This run uses the IHP SG13G2 PDK with a modified .lib file. The gates' delay, capacitance and power values were changed, so the results differ from those of the original IHP SG13G2. The other PDK files (.lef, .gds, wire RC) are unchanged.

## config.mk

```make
export PLATFORM = ihp-sg13g2
export DESIGN_NAME = csa_accum_resolve
export DESIGN_NICKNAME = d
export VERILOG_FILES = /design/src/rtl/csa_accum_resolve.sv
export SDC_FILE = /design/constraint.sdc
export NUM_CORES = 1
export LEC_CHECK = 0
export ABC_CLOCK_PERIOD_IN_PS = 5300
export BUFFER_PORTS_ARGS = -buffer_cell sg13g2_buf_4
export CELL_PAD_IN_SITES_DETAIL_PLACEMENT = 0
export CELL_PAD_IN_SITES_GLOBAL_PLACEMENT = 1
export CORE_UTILIZATION = 48
export DETAILED_ROUTE_END_ITERATION = 16
export GPL_TIMING_DRIVEN = 1
export LIB_FILES = /design/modified/sg13g2_stdcell_typ_1p20V_25C.lib
export PLACE_DENSITY = 0.81
export SYNTH_ARGS = -nofsm -noshare
export SYNTH_HDL_FRONTEND = slang
export SYNTH_SLANG_ARGS = --single-unit
export TNS_END_PERCENT = 30
```

## constraint.sdc

```tcl
create_clock -name clk -period 5.3 [get_ports clk]
set_input_delay 0.795 -clock clk [delete_from_list [all_inputs] [get_ports clk]]
set_output_delay 0.795 -clock clk [all_outputs]
set_load 0.02 [all_outputs]
```

## src/rtl/csa_accum_resolve.sv

```systemverilog
// Carry-save dot-product accumulator: folds compressor (sum, carry) pairs into a
// redundant accumulator, then resolves it to binary with a chunked carry-propagate adder.
module csa_accum_resolve #(
  parameter int IN_W    = 22,
  parameter int ACC_W   = 32,
  parameter int CHUNK_W = 8,
  parameter int CNT_W   = 8
) (
  input  logic               clk,
  input  logic               rst,
  input  logic               in_valid,
  output logic               in_ready,
  input  logic [IN_W-1:0]    in_sum,
  input  logic [IN_W:0]      in_carry,
  input  logic               in_last,
  output logic               out_valid,
  input  logic               out_ready,
  output logic [ACC_W-1:0]   out_data,
  output logic [CNT_W-1:0]   out_beats
);

  localparam int K     = ACC_W / CHUNK_W;
  localparam int IDX_W = (K > 1) ? $clog2(K) : 1;

  // S_COMMIT loads the result register in one step, so out_data never shows a partial value
  typedef enum logic [1:0] {
    S_ACCUM,
    S_RESOLVE,
    S_COMMIT,
    S_OUT
  } state_t;

  state_t r_state;
  state_t w_state_next;

  logic [ACC_W-1:0]   r_acc_s;
  logic [ACC_W-1:0]   r_acc_c;
  logic [CNT_W-1:0]   r_cnt;
  logic [IDX_W-1:0]   r_idx;
  logic               r_cc;
  logic [ACC_W-1:0]   r_work;
  logic [ACC_W-1:0]   r_out_data;
  logic [CNT_W-1:0]   r_out_beats;

  logic               w_accept;
  logic               w_last_chunk;
  logic [ACC_W-1:0]   w_in_s;
  logic [ACC_W-1:0]   w_in_c;
  logic [ACC_W-1:0]   w_s1;
  logic [ACC_W-1:0]   w_c1;
  logic [ACC_W-1:0]   w_s2;
  logic [ACC_W-1:0]   w_c2;
  logic [CHUNK_W:0]   w_chunk_sum;

  assign w_in_s = ACC_W'(in_sum);
  assign w_in_c = ACC_W'(in_carry);

  // Two 3:2 layers; each carry vector shifts left and drops its MSB (modulo 2^ACC_W)
  assign w_s1 = r_acc_s ^ r_acc_c ^ w_in_s;
  assign w_c1 = ((r_acc_s & r_acc_c) | (r_acc_s & w_in_s) | (r_acc_c & w_in_s)) << 1;
  assign w_s2 = w_s1 ^ w_c1 ^ w_in_c;
  assign w_c2 = ((w_s1 & w_c1) | (w_s1 & w_in_c) | (w_c1 & w_in_c)) << 1;

  assign w_chunk_sum = {1'b0, r_acc_s[CHUNK_W-1:0]}
                     + {1'b0, r_acc_c[CHUNK_W-1:0]}
                     + {{CHUNK_W{1'b0}}, r_cc};

  assign w_accept     = in_valid & in_ready;
  assign w_last_chunk = (r_idx == IDX_W'(K - 1));

  always_ff @(posedge clk or posedge rst) begin
    if (rst) begin
      r_state <= S_ACCUM;
    end else begin
      r_state <= w_state_next;
    end
  end

  always_comb begin
    w_state_next = r_state;
    in_ready     = 1'b0;
    out_valid    = 1'b0;
    case (r_state)
      S_ACCUM: begin
        in_ready = 1'b1;
        if (in_valid && in_last) begin
          w_state_next = S_RESOLVE;
        end
      end
      S_RESOLVE: begin
        if (w_last_chunk) begin
          w_state_next = S_COMMIT;
        end
      end
      S_COMMIT: begin
        w_state_next = S_OUT;
      end
      S_OUT: begin
        out_valid = 1'b1;
        if (out_ready) begin
          w_state_next = S_ACCUM;
        end
      end
      default: begin
        w_state_next = S_ACCUM;
      end
    endcase
  end

  // Resolve shifts both accumulator halves right a chunk per cycle, filling r_work from the top
  always_ff @(posedge clk or posedge rst) begin
    if (rst) begin
      r_acc_s     <= '0;
      r_acc_c     <= '0;
      r_cnt       <= '0;
      r_idx       <= '0;
      r_cc        <= 1'b0;
      r_work      <= '0;
      r_out_data  <= '0;
      r_out_beats <= '0;
    end else begin
      case (r_state)
        S_ACCUM: begin
          r_idx <= '0;
          r_cc  <= 1'b0;
          if (w_accept) begin
            r_acc_s <= w_s2;
            r_acc_c <= w_c2;
            if (r_cnt != {CNT_W{1'b1}}) begin
              r_cnt <= r_cnt + 1'b1;
            end
          end
        end
        S_RESOLVE: begin
          r_work  <= {w_chunk_sum[CHUNK_W-1:0], r_work[ACC_W-1:CHUNK_W]};
          r_cc    <= w_chunk_sum[CHUNK_W];
          r_acc_s <= r_acc_s >> CHUNK_W;
          r_acc_c <= r_acc_c >> CHUNK_W;
          r_idx   <= r_idx + 1'b1;
        end
        S_COMMIT: begin
          r_out_data  <= r_work;
          r_out_beats <= r_cnt;
        end
        S_OUT: begin
          if (out_ready) begin
            r_acc_s <= '0;
            r_acc_c <= '0;
            r_cnt   <= '0;
          end
        end
        default: begin
          r_idx <= '0;
        end
      endcase
    end
  end

  assign out_data  = r_out_data;
  assign out_beats = r_out_beats;

endmodule

```

## ihp-sg13g2_excerpts/config.mk

```make
# Excerpt of ihp-sg13g2/config.mk
# A value set with ?= is a default, which the design's own settings replace.
export DONT_USE_CELLS += \
sg13g2_lgcp_1 \
sg13g2_sighold \
sg13g2_slgcp_1 \
sg13g2_dfrbp_2
export IO_PLACER_V ?= Metal2
export IO_PLACER_H ?= Metal3
export MIN_ROUTING_LAYER    ?= Metal2
export MAX_ROUTING_LAYER    ?= Metal5
```

## ihp-sg13g2_excerpts/tech.lef

```lef
# Excerpt of ihp-sg13g2/lef/sg13g2_tech.lef
LAYER Metal2
  TYPE ROUTING ;
  DIRECTION VERTICAL ;
  PITCH 0.48 ;
  WIDTH 0.20 ;
END Metal2
LAYER Metal3
  TYPE ROUTING ;
  DIRECTION HORIZONTAL ;
  PITCH 0.42 ;
  WIDTH 0.20 ;
END Metal3
LAYER Metal4
  TYPE ROUTING ;
  DIRECTION VERTICAL ;
  PITCH 0.48 ;
  WIDTH 0.20 ;
END Metal4
LAYER Metal5
  TYPE ROUTING ;
  DIRECTION HORIZONTAL ;
  PITCH 0.42 ;
  WIDTH 0.20 ;
END Metal5
# Excerpt of ihp-sg13g2/lef/sg13g2_stdcell.lef
SITE CoreSite
  CLASS CORE ;
  SIZE 0.48 BY 3.78 ;
END CoreSite
```

## ihp-sg13g2_excerpts/setRC.tcl

```tcl
# Excerpt of ihp-sg13g2/setRC.tcl
# kohm/um and pF/um, for estimates until the routed wires are extracted.
set_layer_rc -layer Metal2 -resistance 2.53519E-03 -capacitance 1.69121E-04
set_layer_rc -layer Metal3 -resistance 1.54329E-03 -capacitance 1.82832E-04
set_layer_rc -layer Metal4 -resistance 6.31424E-04 -capacitance 1.66454E-04
set_layer_rc -layer Metal5 -resistance 6.84051E-04 -capacitance 8.57431E-05
set_wire_rc -signal -resistance 2.07259E-03 -capacitance 1.73072E-04
set_wire_rc -clock -resistance 2.48603E-03 -capacitance 1.44812E-04
```

## ihp-sg13g2_excerpts/modified/cells.lib

```liberty
/* Modified .lib (not the original IHP SG13G2 values) */
/* An excerpt, not the whole library; the values are the modified ones that the flow read. Cells:
   for some kinds of gate, the type with the most total area after synthesis (run 1). It also covers
   part of the worst setup path after synthesis (run 1). Delay tables are given for some arcs of
   that path, cut to the rows and columns near its slews and loads. Where several tables fit an
   arc's edges, the slowest sets its delay; tables that set no delay on this path are left out. The
   other tables are samples, cut to their first index points. Everything else is left out. */
/* /design/modified/sg13g2_stdcell_typ_1p20V_25C.lib (modified) */
library (sg13g2_stdcell_typ_1p20V_25C) {
  delay_model : table_lookup;
  capacitive_load_unit (1,pf);
  leakage_power_unit : "1pW";
  time_unit : "1ns";
  voltage_unit : "1V";
  input_threshold_pct_fall : 50;
  input_threshold_pct_rise : 50;
  nom_voltage : 1.2;
  output_threshold_pct_fall : 50;
  output_threshold_pct_rise : 50;
  slew_lower_threshold_pct_fall : 20;
  slew_lower_threshold_pct_rise : 20;
  slew_upper_threshold_pct_fall : 80;
  slew_upper_threshold_pct_rise : 80;
  power_lut_template (POWER_7x7ds1) {
    variable_1 : input_transition_time;
    variable_2 : total_output_net_capacitance;
  }
  lu_table_template (TIMING_DELAY_7x7ds1) {
    variable_1 : input_net_transition;
    variable_2 : total_output_net_capacitance;
  }
  power_lut_template (passive_POWER_7x1ds1) {
    variable_1 : input_transition_time;
  }
  cell (sg13g2_a21o_2) {
    area : 14.5152;
    pin (X) {
      direction : "output";
      function : "((A1*A2)+B1)";
      max_capacitance : 0.6;
      timing () {
        related_pin : "A2";
        timing_sense : positive_unate;
        timing_type : combinational;
        when : "!B1";
        cell_rise (TIMING_DELAY_7x7ds1) {
          index_1 ("0.0186, 0.0966");
          index_2 ("0.001, 0.0468");
          values ( \
            "0.078365, 0.145652", \
            "0.108016, 0.175824" \
          );
        }
      }
    }
    pin (A1) {
      direction : "input";
      capacitance : 0.00440607;
    }
    pin (A2) {
      direction : "input";
      capacitance : 0.00439642;
    }
    pin (B1) {
      direction : "input";
      capacitance : 0.00417777;
    }
  }
  cell (sg13g2_a22oi_1) {
    area : 10.8486;
    cell_leakage_power : 399.931;
    pin (Y) {
      direction : "output";
      function : "!((A1*A2)+(B1*B2))";
      max_capacitance : 0.3;
    }
    pin (A1) {
      direction : "input";
      capacitance : 0.00471749;
    }
    pin (A2) {
      direction : "input";
      capacitance : 0.00470545;
    }
    pin (B1) {
      direction : "input";
      capacitance : 0.00461756;
    }
    pin (B2) {
      direction : "input";
      capacitance : 0.00458339;
    }
  }
  cell (sg13g2_and2_1) {
    area : 9.072;
    cell_leakage_power : 195.406;
    pin (X) {
      direction : "output";
      function : "(A*B)";
      max_capacitance : 0.3;
      timing () {
        related_pin : "A";
        timing_sense : positive_unate;
        timing_type : combinational;
        cell_rise (TIMING_DELAY_7x7ds1) {
          index_1 ("0.0186, 0.0966, 0.174");
          index_2 ("0.001, 0.0234");
          values ( \
            "0.0444193, 0.0905049", \
            "0.0659864, 0.112724", \
            "0.0801394, 0.127431" \
          );
        }
      }
    }
    pin (A) {
      direction : "input";
      capacitance : 0.00279682;
    }
    pin (B) {
      direction : "input";
      capacitance : 0.00278973;
    }
  }
  cell (sg13g2_buf_8) {
    area : 23.5872;
    cell_leakage_power : 1385.38;
    pin (X) {
      direction : "output";
      function : "A";
      max_capacitance : 2.4;
      timing () {
        related_pin : "A";
        timing_sense : positive_unate;
        timing_type : combinational;
        cell_rise (TIMING_DELAY_7x7ds1) {
          index_1 ("0.0186, 0.0966");
          index_2 ("0.001, 0.1872");
          values ( \
            "0.0536356, 0.123563", \
            "0.0899314, 0.160987" \
          );
        }
      }
    }
    pin (A) {
      direction : "input";
      capacitance : 0.0105359;
    }
  }
  cell (sg13g2_dfrbpq_1) {
    area : 48.9888;
    cell_leakage_power : 924.034;
    pin (Q) {
      direction : "output";
      function : "IQ";
      max_capacitance : 0.3;
      timing () {
        related_pin : "CLK";
        timing_sense : non_unate;
        timing_type : rising_edge;
        cell_rise (TIMING_DELAY_7x7ds1) {
          index_1 ("0.0186, 0.0966, 0.174");
          index_2 ("0.001, 0.0234");
          values ( \
            "0.140681, 0.1994", \
            "0.174495, 0.233732", \
            "0.197597, 0.256725" \
          );
        }
      }
    }
    pin (CLK) {
      direction : "input";
      capacitance : 0.00412682;
      internal_power () {
        rise_power (passive_POWER_7x1ds1) {
          index_1 ("0.0186, 0.0966");
          values ( \
            "0.0140294, 0.0135388" \
          );
        }
      }
    }
    pin (D) {
      direction : "input";
      capacitance : 0.00211523;
    }
    pin (RESET_B) {
      direction : "input";
      capacitance : 0.00757912;
    }
    ff (IQ,IQN) {
      clear : "RESET_B'";
      clocked_on : "CLK";
      next_state : "D";
    }
  }
  cell (sg13g2_inv_1) {
    area : 5.4432;
    cell_leakage_power : 169.479;
    pin (Y) {
      direction : "output";
      function : "!(A)";
      max_capacitance : 0.3;
      timing () {
        related_pin : "A";
        timing_sense : negative_unate;
        timing_type : combinational;
        cell_rise (TIMING_DELAY_7x7ds1) {
          index_1 ("0.0186, 0.0966");
          index_2 ("0.001, 0.0234");
          values ( \
            "0.0195365, 0.0806521", \
            "0.0378417, 0.12101" \
          );
        }
      }
    }
    pin (A) {
      direction : "input";
      capacitance : 0.00364166;
    }
  }
  cell (sg13g2_mux2_1) {
    area : 18.144;
    cell_leakage_power : 692.213;
    pin (X) {
      direction : "output";
      function : "(!S*A0)+(S*A1)";
      max_capacitance : 0.3;
      timing () {
        related_pin : "A0";
        timing_sense : positive_unate;
        timing_type : combinational;
        cell_rise (TIMING_DELAY_7x7ds1) {
          index_1 ("0.0186, 0.0966");
          index_2 ("0.001, 0.0234, 0.039");
          values ( \
            "0.043547, 0.0824729, 0.10694", \
            "0.0631221, 0.102231, 0.126752" \
          );
        }
      }
      internal_power () {
        related_pin : "S";
        rise_power (POWER_7x7ds1) {
          index_1 ("0.0186, 0.0966, 0.174");
          index_2 ("0.001, 0.0234, 0.039");
          values ( \
            "0.00943984, 0.00983566, 0.00986426", \
            "0.00934485, 0.0097206, 0.00978134", \
            "0.0093124, 0.00961452, 0.00967858" \
          );
        }
      }
    }
    pin (A0) {
      direction : "input";
      capacitance : 0.00291958;
    }
    pin (A1) {
      direction : "input";
      capacitance : 0.00302884;
    }
    pin (S) {
      direction : "input";
      capacitance : 0.00530283;
    }
  }
  cell (sg13g2_nand2_1) {
    area : 7.2576;
    cell_leakage_power : 108.057;
    pin (Y) {
      direction : "output";
      function : "!(A*B)";
      max_capacitance : 0.3;
    }
    pin (A) {
      direction : "input";
      capacitance : 0.00360741;
    }
    pin (B) {
      direction : "input";
      capacitance : 0.00372265;
    }
  }
  cell (sg13g2_nand3_1) {
    area : 9.072;
    pin (Y) {
      direction : "output";
      function : "!(A*B*C)";
      max_capacitance : 0.3;
      timing () {
        related_pin : "C";
        timing_sense : negative_unate;
        timing_type : combinational;
        cell_fall (TIMING_DELAY_7x7ds1) {
          index_1 ("0.0186, 0.0966, 0.174");
          index_2 ("0.001, 0.0234");
          values ( \
            "0.0365767, 0.123208", \
            "0.0530515, 0.143208", \
            "0.063929, 0.160117" \
          );
        }
      }
    }
    pin (A) {
      direction : "input";
      capacitance : 0.00359971;
    }
    pin (B) {
      direction : "input";
      capacitance : 0.00376186;
    }
    pin (C) {
      direction : "input";
      capacitance : 0.00372396;
    }
  }
  cell (sg13g2_nor2_1) {
    area : 7.2576;
    cell_leakage_power : 140.97;
    pin (Y) {
      direction : "output";
      function : "!(A+B)";
      max_capacitance : 0.3;
    }
    pin (A) {
      direction : "input";
      capacitance : 0.00325353;
    }
    pin (B) {
      direction : "input";
      capacitance : 0.00312339;
    }
  }
  cell (sg13g2_nor2_2) {
    area : 10.8864;
    pin (Y) {
      direction : "output";
      function : "!(A+B)";
      max_capacitance : 0.3;
      timing () {
        related_pin : "A";
        timing_sense : negative_unate;
        timing_type : combinational;
        cell_rise (TIMING_DELAY_7x7ds1) {
          index_1 ("0.0186, 0.0966");
          index_2 ("0.001, 0.0234");
          values ( \
            "0.0370309, 0.0998308", \
            "0.0589644, 0.128684" \
          );
        }
      }
    }
    pin (A) {
      direction : "input";
      capacitance : 0.00620955;
    }
    pin (B) {
      direction : "input";
      capacitance : 0.00599662;
    }
  }
  cell (sg13g2_o21ai_1) {
    area : 9.072;
    cell_leakage_power : 165.898;
    pin (Y) {
      direction : "output";
      function : "!((A1+A2)*B1)";
      max_capacitance : 0.3;
      timing () {
        related_pin : "A2";
        timing_sense : negative_unate;
        timing_type : combinational;
        cell_rise (TIMING_DELAY_7x7ds1) {
          index_1 ("0.0186, 0.0966");
          index_2 ("0.001, 0.0234, 0.039");
          values ( \
            "0.0485416, 0.179582, 0.268701", \
            "0.0729548, 0.209153, 0.298564" \
          );
        }
      }
    }
    pin (A1) {
      direction : "input";
      capacitance : 0.00397843;
    }
    pin (A2) {
      direction : "input";
      capacitance : 0.00394191;
    }
    pin (B1) {
      direction : "input";
      capacitance : 0.00378736;
    }
  }
  cell (sg13g2_or2_2) {
    area : 10.8864;
    pin (X) {
      direction : "output";
      function : "(A+B)";
      max_capacitance : 0.6;
      timing () {
        related_pin : "B";
        timing_sense : positive_unate;
        timing_type : combinational;
        cell_rise (TIMING_DELAY_7x7ds1) {
          index_1 ("0.0186, 0.0966");
          index_2 ("0.001, 0.0468, 0.078");
          values ( \
            "0.0532708, 0.11373, 0.150701", \
            "0.0869499, 0.148258, 0.185297" \
          );
        }
      }
    }
    pin (A) {
      direction : "input";
      capacitance : 0.00255433;
    }
    pin (B) {
      direction : "input";
      capacitance : 0.00237498;
    }
  }
  cell (sg13g2_or3_1) {
    area : 12.7008;
    cell_leakage_power : 314.561;
    pin (X) {
      direction : "output";
      function : "(A+B+C)";
      max_capacitance : 0.3;
    }
    pin (A) {
      direction : "input";
      capacitance : 0.002698;
    }
    pin (B) {
      direction : "input";
      capacitance : 0.00262874;
    }
    pin (C) {
      direction : "input";
      capacitance : 0.0024992;
    }
  }
  cell (sg13g2_xnor2_1) {
    area : 14.5152;
    cell_leakage_power : 270.726;
    pin (Y) {
      direction : "output";
      function : "!(A^B)";
      max_capacitance : 0.3;
      timing () {
        related_pin : "A";
        timing_sense : non_unate;
        timing_type : combinational;
        cell_rise (TIMING_DELAY_7x7ds1) {
          index_1 ("0.0186, 0.0966");
          index_2 ("0.001, 0.0234, 0.039");
          values ( \
            "0.0429729, 0.147268, 0.218314", \
            "0.0647309, 0.172681, 0.244014" \
          );
        }
      }
      internal_power () {
        related_pin : "B";
        rise_power (POWER_7x7ds1) {
          index_1 ("0.0186, 0.0966");
          index_2 ("0.001, 0.0234, 0.039");
          values ( \
            "0.00970469, 0.00966435, 0.00944418", \
            "0.00929331, 0.00948565, 0.00943891" \
          );
        }
      }
    }
    pin (A) {
      direction : "input";
      capacitance : 0.00685858;
    }
    pin (B) {
      direction : "input";
      capacitance : 0.00620774;
    }
  }
}
```

The following results are with the modified .lib, not the original.
# Yosys cells after proc, flatten, opt, wreduce, memory -nomap -nowiden
# Index checks and enable logic that the tools add are counted.
dict set report totals {
  inputBits 50
  output_inout_bits 42
  ff_bits 149
}
dict set report classes {
  n_eq_ne 10
  n_addsub 4
  n_reduce_logical 8
  muxes 17
  bitwise 15
}
# op n
set ops {}
lappend ops {{$pmux 32 s3} 2}
lappend ops {{$or 31x31->31} 4}
lappend ops {{$mux 32} 3}
lappend ops {{$xor 32x32->32} 2}
lappend ops {{$and 31x22->31} 2}
lappend ops {{$and 31x23->31} 2}
lappend ops {{$and 31x31->31} 2}
lappend ops {{$xor 32x22->32} 1}
lappend ops {{$xor 32x23->32} 1}
lappend ops {{$mux 8} 3}
lappend ops {{$pmux 8 s2} 1}
lappend ops {{$ne 2x2->1 const B} 5}
lappend ops {{$add 8x8->9} 1}
lappend ops {{$add 9x1->9} 1}
lappend ops {{$add 8x1->8 const B} 1}
lappend ops {{$ne 8x8->1 const B} 1}
lappend ops {{$pmux 2 s4} 1}
lappend ops {{$eq 2x2->1 const B} 3}
lappend ops {{$mux 2} 3}
lappend ops {{$reduce_and 3->1} 2}
lappend ops {{$pmux 2 s2} 1}
lappend ops {{$reduce_and 4->1} 1}
lappend ops {{$reduce_bool 2->1} 2}
lappend ops {{$reduce_bool 3->1} 1}
lappend ops {{other kinds (7)} 8}

# Longest topological paths before layout
# Gate-level depths: netlist (run 1).
dict set report logic_depth {
  depth_word 8
  mapped_depth 9
}

# Worst setup path before layout (run 1)
# Ideal clock, no wire load.
dict set report synth_timing {
  path_kind {input to register}
  startpoint {input in_valid}
  endpoint {register r_cnt[5]}
  n_path_buf 2
  path_slack_ns 3.792
  arrival_ns 1.395
  required_ns 5.187
  cell_stages 8
  setup_time_ns 0.113
  path_cell_list {or2_2 -> a21o_2 -> buf_8 -> nand3_1 -> buf_4 -> nor2_2 -> nand3_1 -> o21ai_1}
}
dict set report synth_between {
  elab_chain_cells 3
}
# element line_no
set synth_lines {}
lappend synth_lines {{start, declared} 11} ;# input logic in_valid,
lappend synth_lines {{$and 1x1->1} 68} ;# assign w_accept = in_valid & in_ready;
lappend synth_lines {{$ne 2x2->1 (no line)} -}
lappend synth_lines {{$reduce_and 4->1 (no line)} -}
lappend synth_lines {{end signal, assigned} 130} ;# r_cnt <= r_cnt + 1'b1;
lappend synth_lines {{end, declared} 38} ;# logic [CNT_W-1:0] r_cnt;
# No other way between the ends.
# A chain may end at the register's enable or synchronous reset.

# Final worst setup path (run 1)
dict set report layout_timing {
  startpoint {register r_state[1]}
  endpoint {output out_valid}
}
dict set report layout_between {
  elab_chain_cells 2
}
# element line_no
set layout_lines {}
lappend layout_lines {{start, declared} 33} ;# state_t r_state;
lappend layout_lines {{start signal, assigned} 75} ;# r_state <= w_state_next;
lappend layout_lines {{$eq 2x2->1} 83} ;# case (r_state)
lappend layout_lines {{$mux 1} 83}
lappend layout_lines {{end, declared} 16} ;# output logic out_valid,
# No other way between the ends.

# Use of the excerpt's cells after synthesis (run 1)
# cell_type n total_area_um2
set synth_cells_by_type {}
lappend synth_cells_by_type {dfrbpq_1 149 7299.3}
lappend synth_cells_by_type {xnor2_1 101 1466.0}
lappend synth_cells_by_type {mux2_1 74 1342.7}
lappend synth_cells_by_type {o21ai_1 121 1097.7}
lappend synth_cells_by_type {nand2_1 136 987.0}
lappend synth_cells_by_type {a22oi_1 44 477.3}
lappend synth_cells_by_type {buf_8 11 259.5}
lappend synth_cells_by_type {nor2_1 31 225.0}
lappend synth_cells_by_type {nand3_1 17 154.2}
lappend synth_cells_by_type {inv_1 14 76.2}
lappend synth_cells_by_type {and2_1 5 45.4}
lappend synth_cells_by_type {or3_1 3 38.1}
lappend synth_cells_by_type {a21o_2 1 14.5}
lappend synth_cells_by_type {nor2_2 1 10.9}
lappend synth_cells_by_type {or2_2 1 10.9}
lappend synth_cells_by_type {{types not in the excerpt (17)} 121 1270.1}
lappend synth_cells_by_type {{all cells} 830 14774.8}

# Cell delays on the worst setup path before layout (run 1)
# Ideal clock, no wire load.
dict set report synth_path_start {
  path_kind {input to register}
  port_arrival_ns 0.7950
}
# cell_type arc edge_in_out input_transition_ns fanout load_pF cell_delay_ns
set synth_path_arcs {}
lappend synth_path_arcs {or2_2 {B to X} {rise to rise} 0.0000 2 0.0138 0.0621}
lappend synth_path_arcs {a21o_2 {A2 to X} {rise to rise} 0.0368 1 0.0107 0.0996}
lappend synth_path_arcs {buf_8 {A to X} {rise to rise} 0.0349 8 0.0305 0.0723}
lappend synth_path_arcs {nand3_1 {B to Y} {rise to fall} 0.0282 1 0.0044 0.0492}
lappend synth_path_arcs {buf_4 {A to X} {fall to fall} 0.0445 10 0.0379 0.0966}
lappend synth_path_arcs {nor2_2 {A to Y} {fall to rise} 0.0421 5 0.0184 0.0942}
lappend synth_path_arcs {nand3_1 {C to Y} {rise to fall} 0.0894 1 0.0037 0.0624}
lappend synth_path_arcs {o21ai_1 {A2 to Y} {fall to rise} 0.0447 1 0.0021 0.0632}
dict set report synth_path_end {
  arrival_ns 1.3947
  required_ns 5.1868
  path_slack_ns 3.7921
}

The following results are with the modified .lib, not the original.
==> results of run 1 <==
-- worst reg2reg max path: cells and delay by family, from the launching register on --
| family | cells | stage delay, ns |
|---|---|---|
| AO/OA/AOI/OAI | 2 | 0.19 |
| buffers and inverters | 6 | 0.94 |
| flip-flops | 1 | 0.31 |
| AND/OR/NAND/NOR | 1 | 0.05 |
-- cells by family (layout without fill, tap and decap cells) --
kind of cell / Yosys count / after routing
muxes: 74 / 74
buffers and inverters: 65 / 237
and+or+nand+nor: 222 / 222
AOI/OAI and AO/OA: 207 / 207
DFF: 149 / 149
xor gates and xnor gates: 113 / 113
-- registers in the layout, summed over array words and instances, names as in the netlist --
signal,cells
out_beats,8
r_acc_s,32
r_cc,1
r_acc_c,32
r_work,32
r_state,2
r_cnt,8
out_data,32
r_idx,2
-- layout by cell type, fill, tap and decap left out --
cell type  synthesis  final
a21o_1            15     15
a21o_2             1      1
a21oi_1           22     22
a21oi_2            1      1
a221oi_1           3      3
a22oi_1           44     44
and2_1             5      5
and3_1             3      3
and4_1             1      1
buf_1             13     71
buf_16             0     16
buf_4              2    102
buf_8             11     33
dfrbpq_1         149    149
inv_1             14     14
inv_8              1      1
mux2_1            74     74
nand2_1          136    136
nand2b_1           7      7
nand3_1           17     17
nand4_1            3      3
nor2_1            31     31
nor2_2             1      1
nor2b_1            2      2
nor3_1             4      4
nor4_1             7      7
o21ai_1          121    121
or2_1              1      1
or2_2              1      1
or3_1              3      3
xnor2_1          101    101
xor2_1            12     12
-- report_power, final --
group          switching (mW)  internal, mW  total (mW)
registers               0.286          2.65        2.94
clock network           0.491          1.36        1.85
logic                   0.907         0.873        1.78
total                    1.68          4.88        6.57
-- how the worst min path moves through the flow --
stage,depth (start not counted),endpoint,start
finish,1,out_data[6],r_work[6]
global route,1,r_work[0],r_work[0]
CTS,1,out_data[31],r_work[31]
detailed placement,1,out_data[5],r_work[5]
global placement,1,out_data[3],r_work[3]
floorplan,1,out_data[7],r_work[7]
-- metal layers --
layer | wire (microns) | share of wire [%] | track usage (%)
Metal2 | 14200 | 53 | 20.0
Metal3 | 12000 | 45 | 12.9
Metal4 | 533 | 2.0 | 0
Metal5 | 0 | 0 | 0
-- stage by stage --
| stage | instances | instance area (sq um) | power, mW |
|---|---|---|---|
| after floorplan | 830 | 14800 | 4.30 |
| after global placement | 942 | 16000 | 4.71 |
| after detailed placement | 942 | 16000 | 4.73 |
| after CTS | 1002 | 17700 | 6.60 |
| after global routing | 1002 | 17700 | 6.83 |
| final | 1002 | 17700 | 6.57 |
-- final cells by class --
type	instances	area, sq um	share of cell area (%)
clock buffers	60	1660	9.41
multi-input cells	616	6780	38.4
inverters	15	94.3	0.534
flip-flops and latches	149	7300	41.3
repair buffers	162	1840	10.4
==> results.cfg, run 1 <==
[run_status]
status = complete, but fails checks
violations = max-fanout violations

[timing]
period_share_pct = 39.4
timing.final.ws_setup_ns = 3.21
rsz0062_at_grt = no
layout_min_cycle_time_ns = 2.09
drv_fanout = 1
setup_viol = 0
finClkSkew_ns = 0.00936
worst_slew_margin_rel_pct = 81.7
fin_hold_ws_ns = 0.247
slew_viol_final = 0
tightest_slew_ns = 0.458
hold_violations = 0
max_clock_freq_mhz = 479
tns_ns = 0

[global_routing]
grt_pass1_wl_microns = 41800
grt_max_degree = 17
grt_pass1_vias = 6127
grt_overflow = 0
antenna_found_initial = 0
grt.total_usage_pct = 8.06

[yosys]
ys.flop_type = dfrbpq_1
synth_simple_gate_area_share_pct = 11.9
synth_warnings = 1
synth_xor_xnor_area_share_pct = 11.1
synth_comb_area_leader = compound AO/OA/AOI/OAI gates
synth_most_common_cell = dfrbpq_1
ys_top_cells_by_area = dfrbpq_1, xnor2_1, mux2_1
synth_area_per_cell_sq_um = 17.8
yosysTopAreaCellShare_pct = 49.4
ys_ff_latch = 149
synth_common_cells = dfrbpq_1, nand2_1, o21ai_1
syn-instance-count = 830
synth_area_leader_cell = dfrbpq_1
synth_mux_area_share_pct = 9.09
yosysSeqAreaShare_pct = 49.4
synth_area_sq_mm = 0.0148
synth_cell_type_count = 32
synth_compound_area_share_pct = 13.8
syn_nets = 880

[routing]
totalWireLength_microns = 26700
drtPass1Iterations = 4
drt-initial-drc-count = 289
ant_nets = 0
wl_per_cell_microns = 26.6
drcViolationCount = 0
via_per_inst = 6.07
dr_total_vias = 6085

[die]
nWellTaps = 0
die_area_sq_mm = 0.0443
core-area_sq_mm = 0.0304
die_y_microns = 210
ioPinCount = 92
initial_core_util_pct = 48.6
rows = 46
die_w_microns = 210

[job]
max_cap_violations = 0

[layout]
fin_nets = 1043
synthToLayoutAreaGrowth_pct = 19.6
diodes = 0
postLayoutCoreUtil_pct = 58.2
layout-drive-gt1-share_pct = 15.6
n_fill_cell = 1556

[critical_path]
cp.arrival_ns = 1.29
crit_chain = inv_8, buf_1, nor2_1, buf_4
regToRegSetupSlack_ns = 3.68
worstSetupPathType = reg -> out
setup.worst_path.start_class = register
cp_num_cells = 4
max_stage_delay_ns = 0.31
r2r-start = r_state[1]
worst-path-buf-inv = 3
crit_family = buffers and inverters
cp_max_fo = 8
startpoint = r_state[1]
crit_required_ns = 4.51
crit_end = out_valid
r2r_cells = 9
end_kind = output pin
crit_slowest_cell = dfrbpq_1
reg2reg_to = r_acc_c[20]

[placed_design]
portBuffers = 91
dpl.hpwl_microns = 20000
pre_cts_ws_ns = 3.04
routabilityCongestion = 0.499

[clock_tree]
cts_root_buf = buf_8
cts_resized = 0
postCtsSetupBuffers = 0
numCtsBuffers = 49
cts_buffer_depth = 3
clkSlewWorstSetupHoldPaths_ns = 0.03
numClockSinks = 149
cts_hold_buf = 0
htreeDepth = 5
cts_tree = done
clkLatencyLatePin_ns = 0.38

[power_and_ir_drop]
powerDensity_mw_per_mm2 = 372
total_leakage_power_nw = 1350
peakVddDrop_uv = 12900

[min_path]
hp-class = reg -> reg
Note: power is estimated with default switching activity, not from simulation.
==> inputs of run 2 (changes only) <==
--- a/config.mk
+++ b/config.mk
@@ -5,15 +5,15 @@
 export SDC_FILE = /design/constraint.sdc
 export NUM_CORES = 1
 export LEC_CHECK = 0
-export ABC_CLOCK_PERIOD_IN_PS = 5300
+export ABC_CLOCK_PERIOD_IN_PS = 1900
 export BUFFER_PORTS_ARGS = -buffer_cell sg13g2_buf_4
 export CELL_PAD_IN_SITES_DETAIL_PLACEMENT = 0
 export CELL_PAD_IN_SITES_GLOBAL_PLACEMENT = 1
-export CORE_UTILIZATION = 48
+export CORE_UTILIZATION = 44
 export DETAILED_ROUTE_END_ITERATION = 16
 export GPL_TIMING_DRIVEN = 1
 export LIB_FILES = /design/modified/sg13g2_stdcell_typ_1p20V_25C.lib
-export PLACE_DENSITY = 0.81
+export PLACE_DENSITY = 0.78
 export SYNTH_ARGS = -nofsm -noshare
 export SYNTH_HDL_FRONTEND = slang
 export SYNTH_SLANG_ARGS = --single-unit
==> constraint.sdc (replaced) <==
create_clock -name clk -period 1.9 [get_ports clk]
set_input_delay 0.285 -clock clk [delete_from_list [all_inputs] [get_ports clk]]
set_output_delay 0.285 -clock clk [all_outputs]
set_load 0.02 [all_outputs]
The following results are with the modified .lib, not the original.
==> run 2 against run 1 <==
Net effect:
- the flow still finishes with violations (max-fanout violations)
- sequential share of layout area decreased by 0.32 points
- utilization decreased by 4.5 points
- clock power increased to 2.8 times the previous value
- critical path type unchanged
- final area increased by 0.79%
- largest cell class unchanged
- critical endpoint unchanged
==> results.cfg, run 2 (synthesis gave the netlist of run 1 again) <==
[layout]
design_area_sq_mm = 0.0178
layout-drive-gt1-share_pct = 16.5
diodes = 0
synthToLayoutAreaGrowth_pct = 20.6
fin_nets = 1056
layout_common_cells = dfrbpq_1, nand2_1, o21ai_1, buf_4, xnor2_1
final_common_cell = dfrbpq_1

[clock_tree]
numCtsBuffers = 49
clkSlewWorstSetupHoldPaths_ns = 0.03
cts_tree = done
cts_buffer_depth = 3
cts_root_buf = buf_8
clkLatencyLatePin_ns = 0.39
numClockSinks = 149
htreeDepth = 5
cts_hold_buf = 0

[power_and_ir_drop]
peakVddDrop_uv = 20100
combPwrFrac_pct = 27.5
internal_power_mw = 13.7
powerDensity_mw_per_mm2 = 1030
p_sw_mw = 4.70
total_leakage_power_nw = 1570
p_clk_share_pct = 28.0
switching_share_pct = 25.5
power.share.sequential_pct = 44.4

[timing]
slew_viol_final = 0
hold_violations = 0
max_clock_freq_mhz = 606
finClkSkew_ns = 0.00946
layout_min_cycle_time_ns = 1.65
setup_viol = 0
tightest_slew_ns = 0.398
tns_ns = 0
period_share_pct = 86.9
drv_fanout = 1
worst_slew_margin_rel_pct = 84.1
rsz0062_at_grt = no

[global_routing]
antenna_found_initial = 0
grt_pass1_wl_microns = 42200
grt_max_degree = 17
grt_overflow = 0
grt.total_usage_pct = 7.63
grt_pass1_vias = 6430

[placed_design]
routabilityCongestion = 0.479
portBuffers = 91
dpl_cell_area_sq_mm = 0.0161
dpl.hpwl_microns = 20800

[routing]
ant_nets = 0
drcViolationCount = 0
drt-initial-drc-count = 243
dr_wl_metal3_microns = 12600
totalWireLength_microns = 27000
drtPass1Iterations = 4
via_per_inst = 6.11
wl_metal2_microns = 14000
route.metal4.wl_microns = 464
wl_per_cell_microns = 26.6
dr_total_vias = 6205

[min_path]
min_to = r_state[0]
hold_depth = 2
hp-class = in -> reg
hp-start = out_ready

[die]
rows = 48
initial_core_util_pct = 44.5
nWellTaps = 0
die_area_sq_mm = 0.0476
ioPinCount = 92
die_w_microns = 218
die_y_microns = 218
core-area_sq_mm = 0.0332

[run_status]
status = complete, but fails checks
violations = max-fanout violations

[critical_path]
r2r_cells = 7
cp.arrival_ns = 1.37
cp_max_fo = 6
end_kind = output pin
setup.worst_path.start_class = register
regToRegSetupSlack_ns = 0.35
reg2reg_to = r_acc_c[6]
worstSetupPathType = reg -> out
r2r-start = r_state[0]
crit_required_ns = 1.62

[job]
max_cap_violations = 0
## run 2: routing by layer
layer / vias to the layer above / global-route usage (%) / share of wire, %
Metal3: 66 / 12.9 / 47
Metal5: - / 0 / 0
Metal4: 0 / 0 / 1.7
Metal2: 2790 / 18.2 / 52
Metal1: 3349 / - / -
## run 2: worst max-delay path, cell delays in order, from the launching register on
cell      delay (ns)
dfrbpq_1        0.30
inv_8           0.06
buf_1           0.14
nor2_1          0.29
buf_4           0.20
## run 2: stage by stage
| stage | setup slack (ns) | utilization (%) | std cells | power (mW) | hold slack [ns] |
|---|---|---|---|---|---|
| 3_5_place_dp | 0.173 | 48.7 | 955 | 13.3 | 0.242 |
| 6_report | 0.250 | 53.7 | 1015 | 18.4 | 0.0703 |
| 4_1_cts | 0.148 | 53.7 | 1015 | 18.5 | 0.0512 |
| 3_3_place_gp | 0.514 | 48.6 | 953 | 13.2 | 0.239 |
| 2_1_floorplan | 0.519 | - | 830 | 11.9 | 0.233 |
| 5_1_grt | 0.135 | 53.7 | 1015 | 19.2 | 0.0414 |
## run 2: worst max path at each step
stage,start,to,slack (ns),cells after the start
2_1_floorplan,rst,out_beats[0],0.52,1
3_3_place_gp,r_state[0],r_acc_c[19],0.51,8
3_5_place_dp,r_state[0],r_acc_c[6],0.17,7
4_1_cts,r_state[0],r_acc_c[6],0.15,7
5_1_grt,r_state[1],out_valid,0.13,4
6_report,r_state[1],out_valid,0.25,4
## run 2: area by class of cell
class	count	area, sq um
multi-input combinational	616	6790
timing repair buffer	175	1970
clock buffer	60	1660
fill	1788	15400
inverter	15	99.8
sequential	149	7300
## run 2: power groups by stage
stage | Clock (mW) | Combinational [mW] | Sequential (mW)
after floorplan | 0 | 3.84 | 8.09
after global routing | 5.34 | 5.50 | 8.31
final | 5.16 | 5.07 | 8.18
after global placement | 0 | 5.01 | 8.22
after CTS | 5.20 | 5.10 | 8.21
after detailed placement | 0 | 5.07 | 8.24
## run 2: what timing repair did
item / CTS / global route
setup endpoints to repair: 0 / 1
resized for setup: 0 / 1
setup buffers: 0 / 0
endpoints found under the hold margin: 0 / 0
==> inputs of run 3 (changes only) <==
--- a/config.mk
+++ b/config.mk
@@ -5,15 +5,16 @@
 export SDC_FILE = /design/constraint.sdc
 export NUM_CORES = 1
 export LEC_CHECK = 0
+export ABC_AREA = 1
 export ABC_CLOCK_PERIOD_IN_PS = 1900
 export BUFFER_PORTS_ARGS = -buffer_cell sg13g2_buf_4
 export CELL_PAD_IN_SITES_DETAIL_PLACEMENT = 0
 export CELL_PAD_IN_SITES_GLOBAL_PLACEMENT = 1
-export CORE_UTILIZATION = 44
+export CORE_UTILIZATION = 42
 export DETAILED_ROUTE_END_ITERATION = 16
 export GPL_TIMING_DRIVEN = 1
 export LIB_FILES = /design/modified/sg13g2_stdcell_typ_1p20V_25C.lib
-export PLACE_DENSITY = 0.78
+export PLACE_DENSITY = 0.77
 export SYNTH_ARGS = -nofsm -noshare
 export SYNTH_HDL_FRONTEND = slang
 export SYNTH_SLANG_ARGS = --single-unit
The following results are with the modified .lib, not the original.
==> run 3 against run 2 <==
Net effect:
- the run still ends with max-fanout violations unresolved
- synthesized cell count rose by 28%
- utilization is 1.6 points lower
- flip-flop and latch count stayed put
- register-to-register slack better by 0.21 ns
- routed wire length grew 4.5%
- area after synthesis grew 1.4%
- critical path type is now reg -> reg
- critical endpoint is now r_acc_s[13]
- largest cell class unchanged
==> results.cfg, run 3 <==
[critical_path]
max_stage_delay_ns = 0.25
worst-path-buf-inv = 4
end_kind = register
r2r_cells = 8
crit_family = buffers and inverters
worstSetupPathType = reg -> reg
regToRegSetupSlack_ns = 0.56
critPathMostFrequentCell = buf_1
crit_slowest_cell = dfrbpq_1
reg2reg_to = r_acc_s[13]
setup.worst_path.start_class = register
crit_required_ns = 2.18
cp_max_fo = 8
crit_chain = inv_2, nor2_1, buf_1, buf_1, nand2_1, nand3_1, o21ai_1, inv_1
cp.arrival_ns = 1.62
r2r-start = r_state[0]

[timing]
tightest_slew_ns = 0.308
finClkSkew_ns = 0.0135
max_clock_freq_mhz = 748
layout_min_cycle_time_ns = 1.34
drv_fanout = 1
rsz0062_at_grt = no
slew_viol_final = 0
hold_violations = 0
setup_viol = 0
tns_ns = 0
period_share_pct = 70.4
worst_slew_margin_rel_pct = 87.7

[clock_tree]
cts_hold_buf = 0
numClockSinks = 149
cts_tree = done
clkSlewWorstSetupHoldPaths_ns = 0.03
htreeDepth = 5
clkLatencyLatePin_ns = 0.39
numCtsBuffers = 49
cts_buffer_depth = 3
cts_root_buf = buf_8
cts_resized = 0
postCtsSetupBuffers = 0

[global_routing]
grt_max_degree = 17
grt_overflow = 0
grt_pass1_wl_microns = 44800
antenna_found_initial = 0
grt.total_usage_pct = 7.56
grt_pass1_vias = 7045

[placed_design]
routabilityCongestion = 0.495
dpl_cell_area_sq_mm = 0.0165
portBuffers = 91
dpl.hpwl_microns = 22000

[yosys]
yosysSeqAreaShare_pct = 48.7
synth_area_leader_cell = dfrbpq_1
synth_common_cells = nand2_1, o21ai_1, inv_1
syn_nets = 1110
yosysTopAreaCellShare_pct = 48.7
syn-instance-count = 1060
synth_area_sq_mm = 0.0150
synth_area_per_cell_sq_um = 14.1
ys.flop_type = dfrbpq_1
ys_top_cells_by_area = dfrbpq_1, nand2_1, o21ai_1
synth_warnings = 1
ys_ff_latch = 149
synth_cell_type_count = 25
synth_most_common_cell = nand2_1

[die]
core-area_sq_mm = 0.0349
nWellTaps = 0
initial_core_util_pct = 43.0
rows = 49
ioPinCount = 92
die_w_microns = 224
die_y_microns = 224
die_area_sq_mm = 0.0501

[routing]
dr_total_vias = 6958
drcViolationCount = 0
ant_nets = 0
dr_wl_metal3_microns = 12300
wl_per_cell_microns = 22.3
via_per_inst = 5.50
route.metal4.wl_microns = 215
wl_metal2_microns = 15700
totalWireLength_microns = 28200
drtPass1Iterations = 4
drt-initial-drc-count = 273

[layout]
layout_common_cells = nand2_1, o21ai_1, inv_1, dfrbpq_1, buf_4
synthToLayoutAreaGrowth_pct = 21.2
layout-drive-gt1-share_pct = 14.4
final_common_cell = nand2_1
diodes = 0
design_area_sq_mm = 0.0182
fin_nets = 1305

[job]
max_cap_violations = 0

[min_path]
hp-start = out_ready
hold_depth = 4
hp-class = in -> reg
min_to = r_state[1]

[power_and_ir_drop]
powerDensity_mw_per_mm2 = 1110
total_leakage_power_nw = 1640
peakVddDrop_uv = 20900

[run_status]
violations = max-fanout violations
status = complete, but fails checks
## run 3: cell types whose count changed after synthesis, sizes merged, moves of 12 or more
cell    delta
nand2b    +27
o21ai     +54
a21oi     -15
inv      +162
nand3     +79
or2       +12
nand2    +106
xnor2     -77
a22oi     -37
mux2      -68
## run 3: layout make-up
class                           count  area (sq um)
Clock buffer                       60          1660
Fill cell                        1989         16700
Inverter                          177           994
Multi-Input combinational cell    693          6210
Sequential cell                   149          7300
Timing Repair Buffer              185          2010
## run 3: report_power, final
part / switching, mW / internal, mW
logic: 3.72 / 2.66
registers: 0.741 / 7.84
clock network: 1.40 / 3.80
total: 5.85 / 14.3
## run 3: how the worst max path moves through the flow
stage / from / depth (start not counted) / slack [ns] / to
after global placement: r_state[0] / 8 / 0.57 / r_acc_s[14]
after floorplan: rst / 1 / 0.52 / out_beats[0]
after detailed placement: r_state[0] / 8 / 0.53 / r_acc_s[13]
after global routing: r_state[0] / 8 / 0.42 / r_acc_s[13]
after CTS: r_state[0] / 8 / 0.51 / r_acc_s[13]
final: r_state[0] / 8 / 0.56 / r_acc_s[13]
## run 3: kinds of logic (layout without fill, tap and decap cells)
family / count (synthesis) / count (layout) / share of synthesized area (%)
buf+inv: 218 / 422 / 9.88
compound gates: 203 / 203 / 12.7
flops: 149 / 149 / 48.7
simple gates: 446 / 446 / 24.3
mux: 6 / 6 / 0.726
xor+xnor: 38 / 38 / 3.68
## run 3: stage by stage
stage | instances | power [mW] | util (%) | hold WS (ns) | worst slack, ns
floorplan | 1060 | 13.5 | - | 0.232 | 0.519
global placement | 1204 | 14.9 | 47.4 | 0.236 | 0.573
detailed placement | 1204 | 15.0 | 47.4 | 0.242 | 0.534
CTS | 1264 | 20.3 | 52.1 | 0.0939 | 0.511
global route | 1264 | 21.2 | 52.1 | 0.0994 | 0.425
finish | 1264 | 20.2 | 52.1 | 0.102 | 0.562
## run 3: worst reg2reg max path, delay by kind of cell (launching register included)
| kind | cells | stage delay [ns] |
|---|---|---|
| buffers and inverters | 4 | 0.55 |
| and+or+nand+nor | 3 | 0.39 |
| DFF | 1 | 0.25 |
| AOI/OAI and AO/OA | 1 | 0.05 |
## run 3: per-layer routing
| metal | vias up | track usage, % | share of wire [%] |
|---|---|---|---|
| Metal4 | 0 | 0 | 0.76 |
| Metal1 | 3892 | - | - |
| Metal2 | 3022 | 19.0 | 56 |
| Metal3 | 44 | 12.0 | 44 |
| Metal5 | - | 0 | 0 |
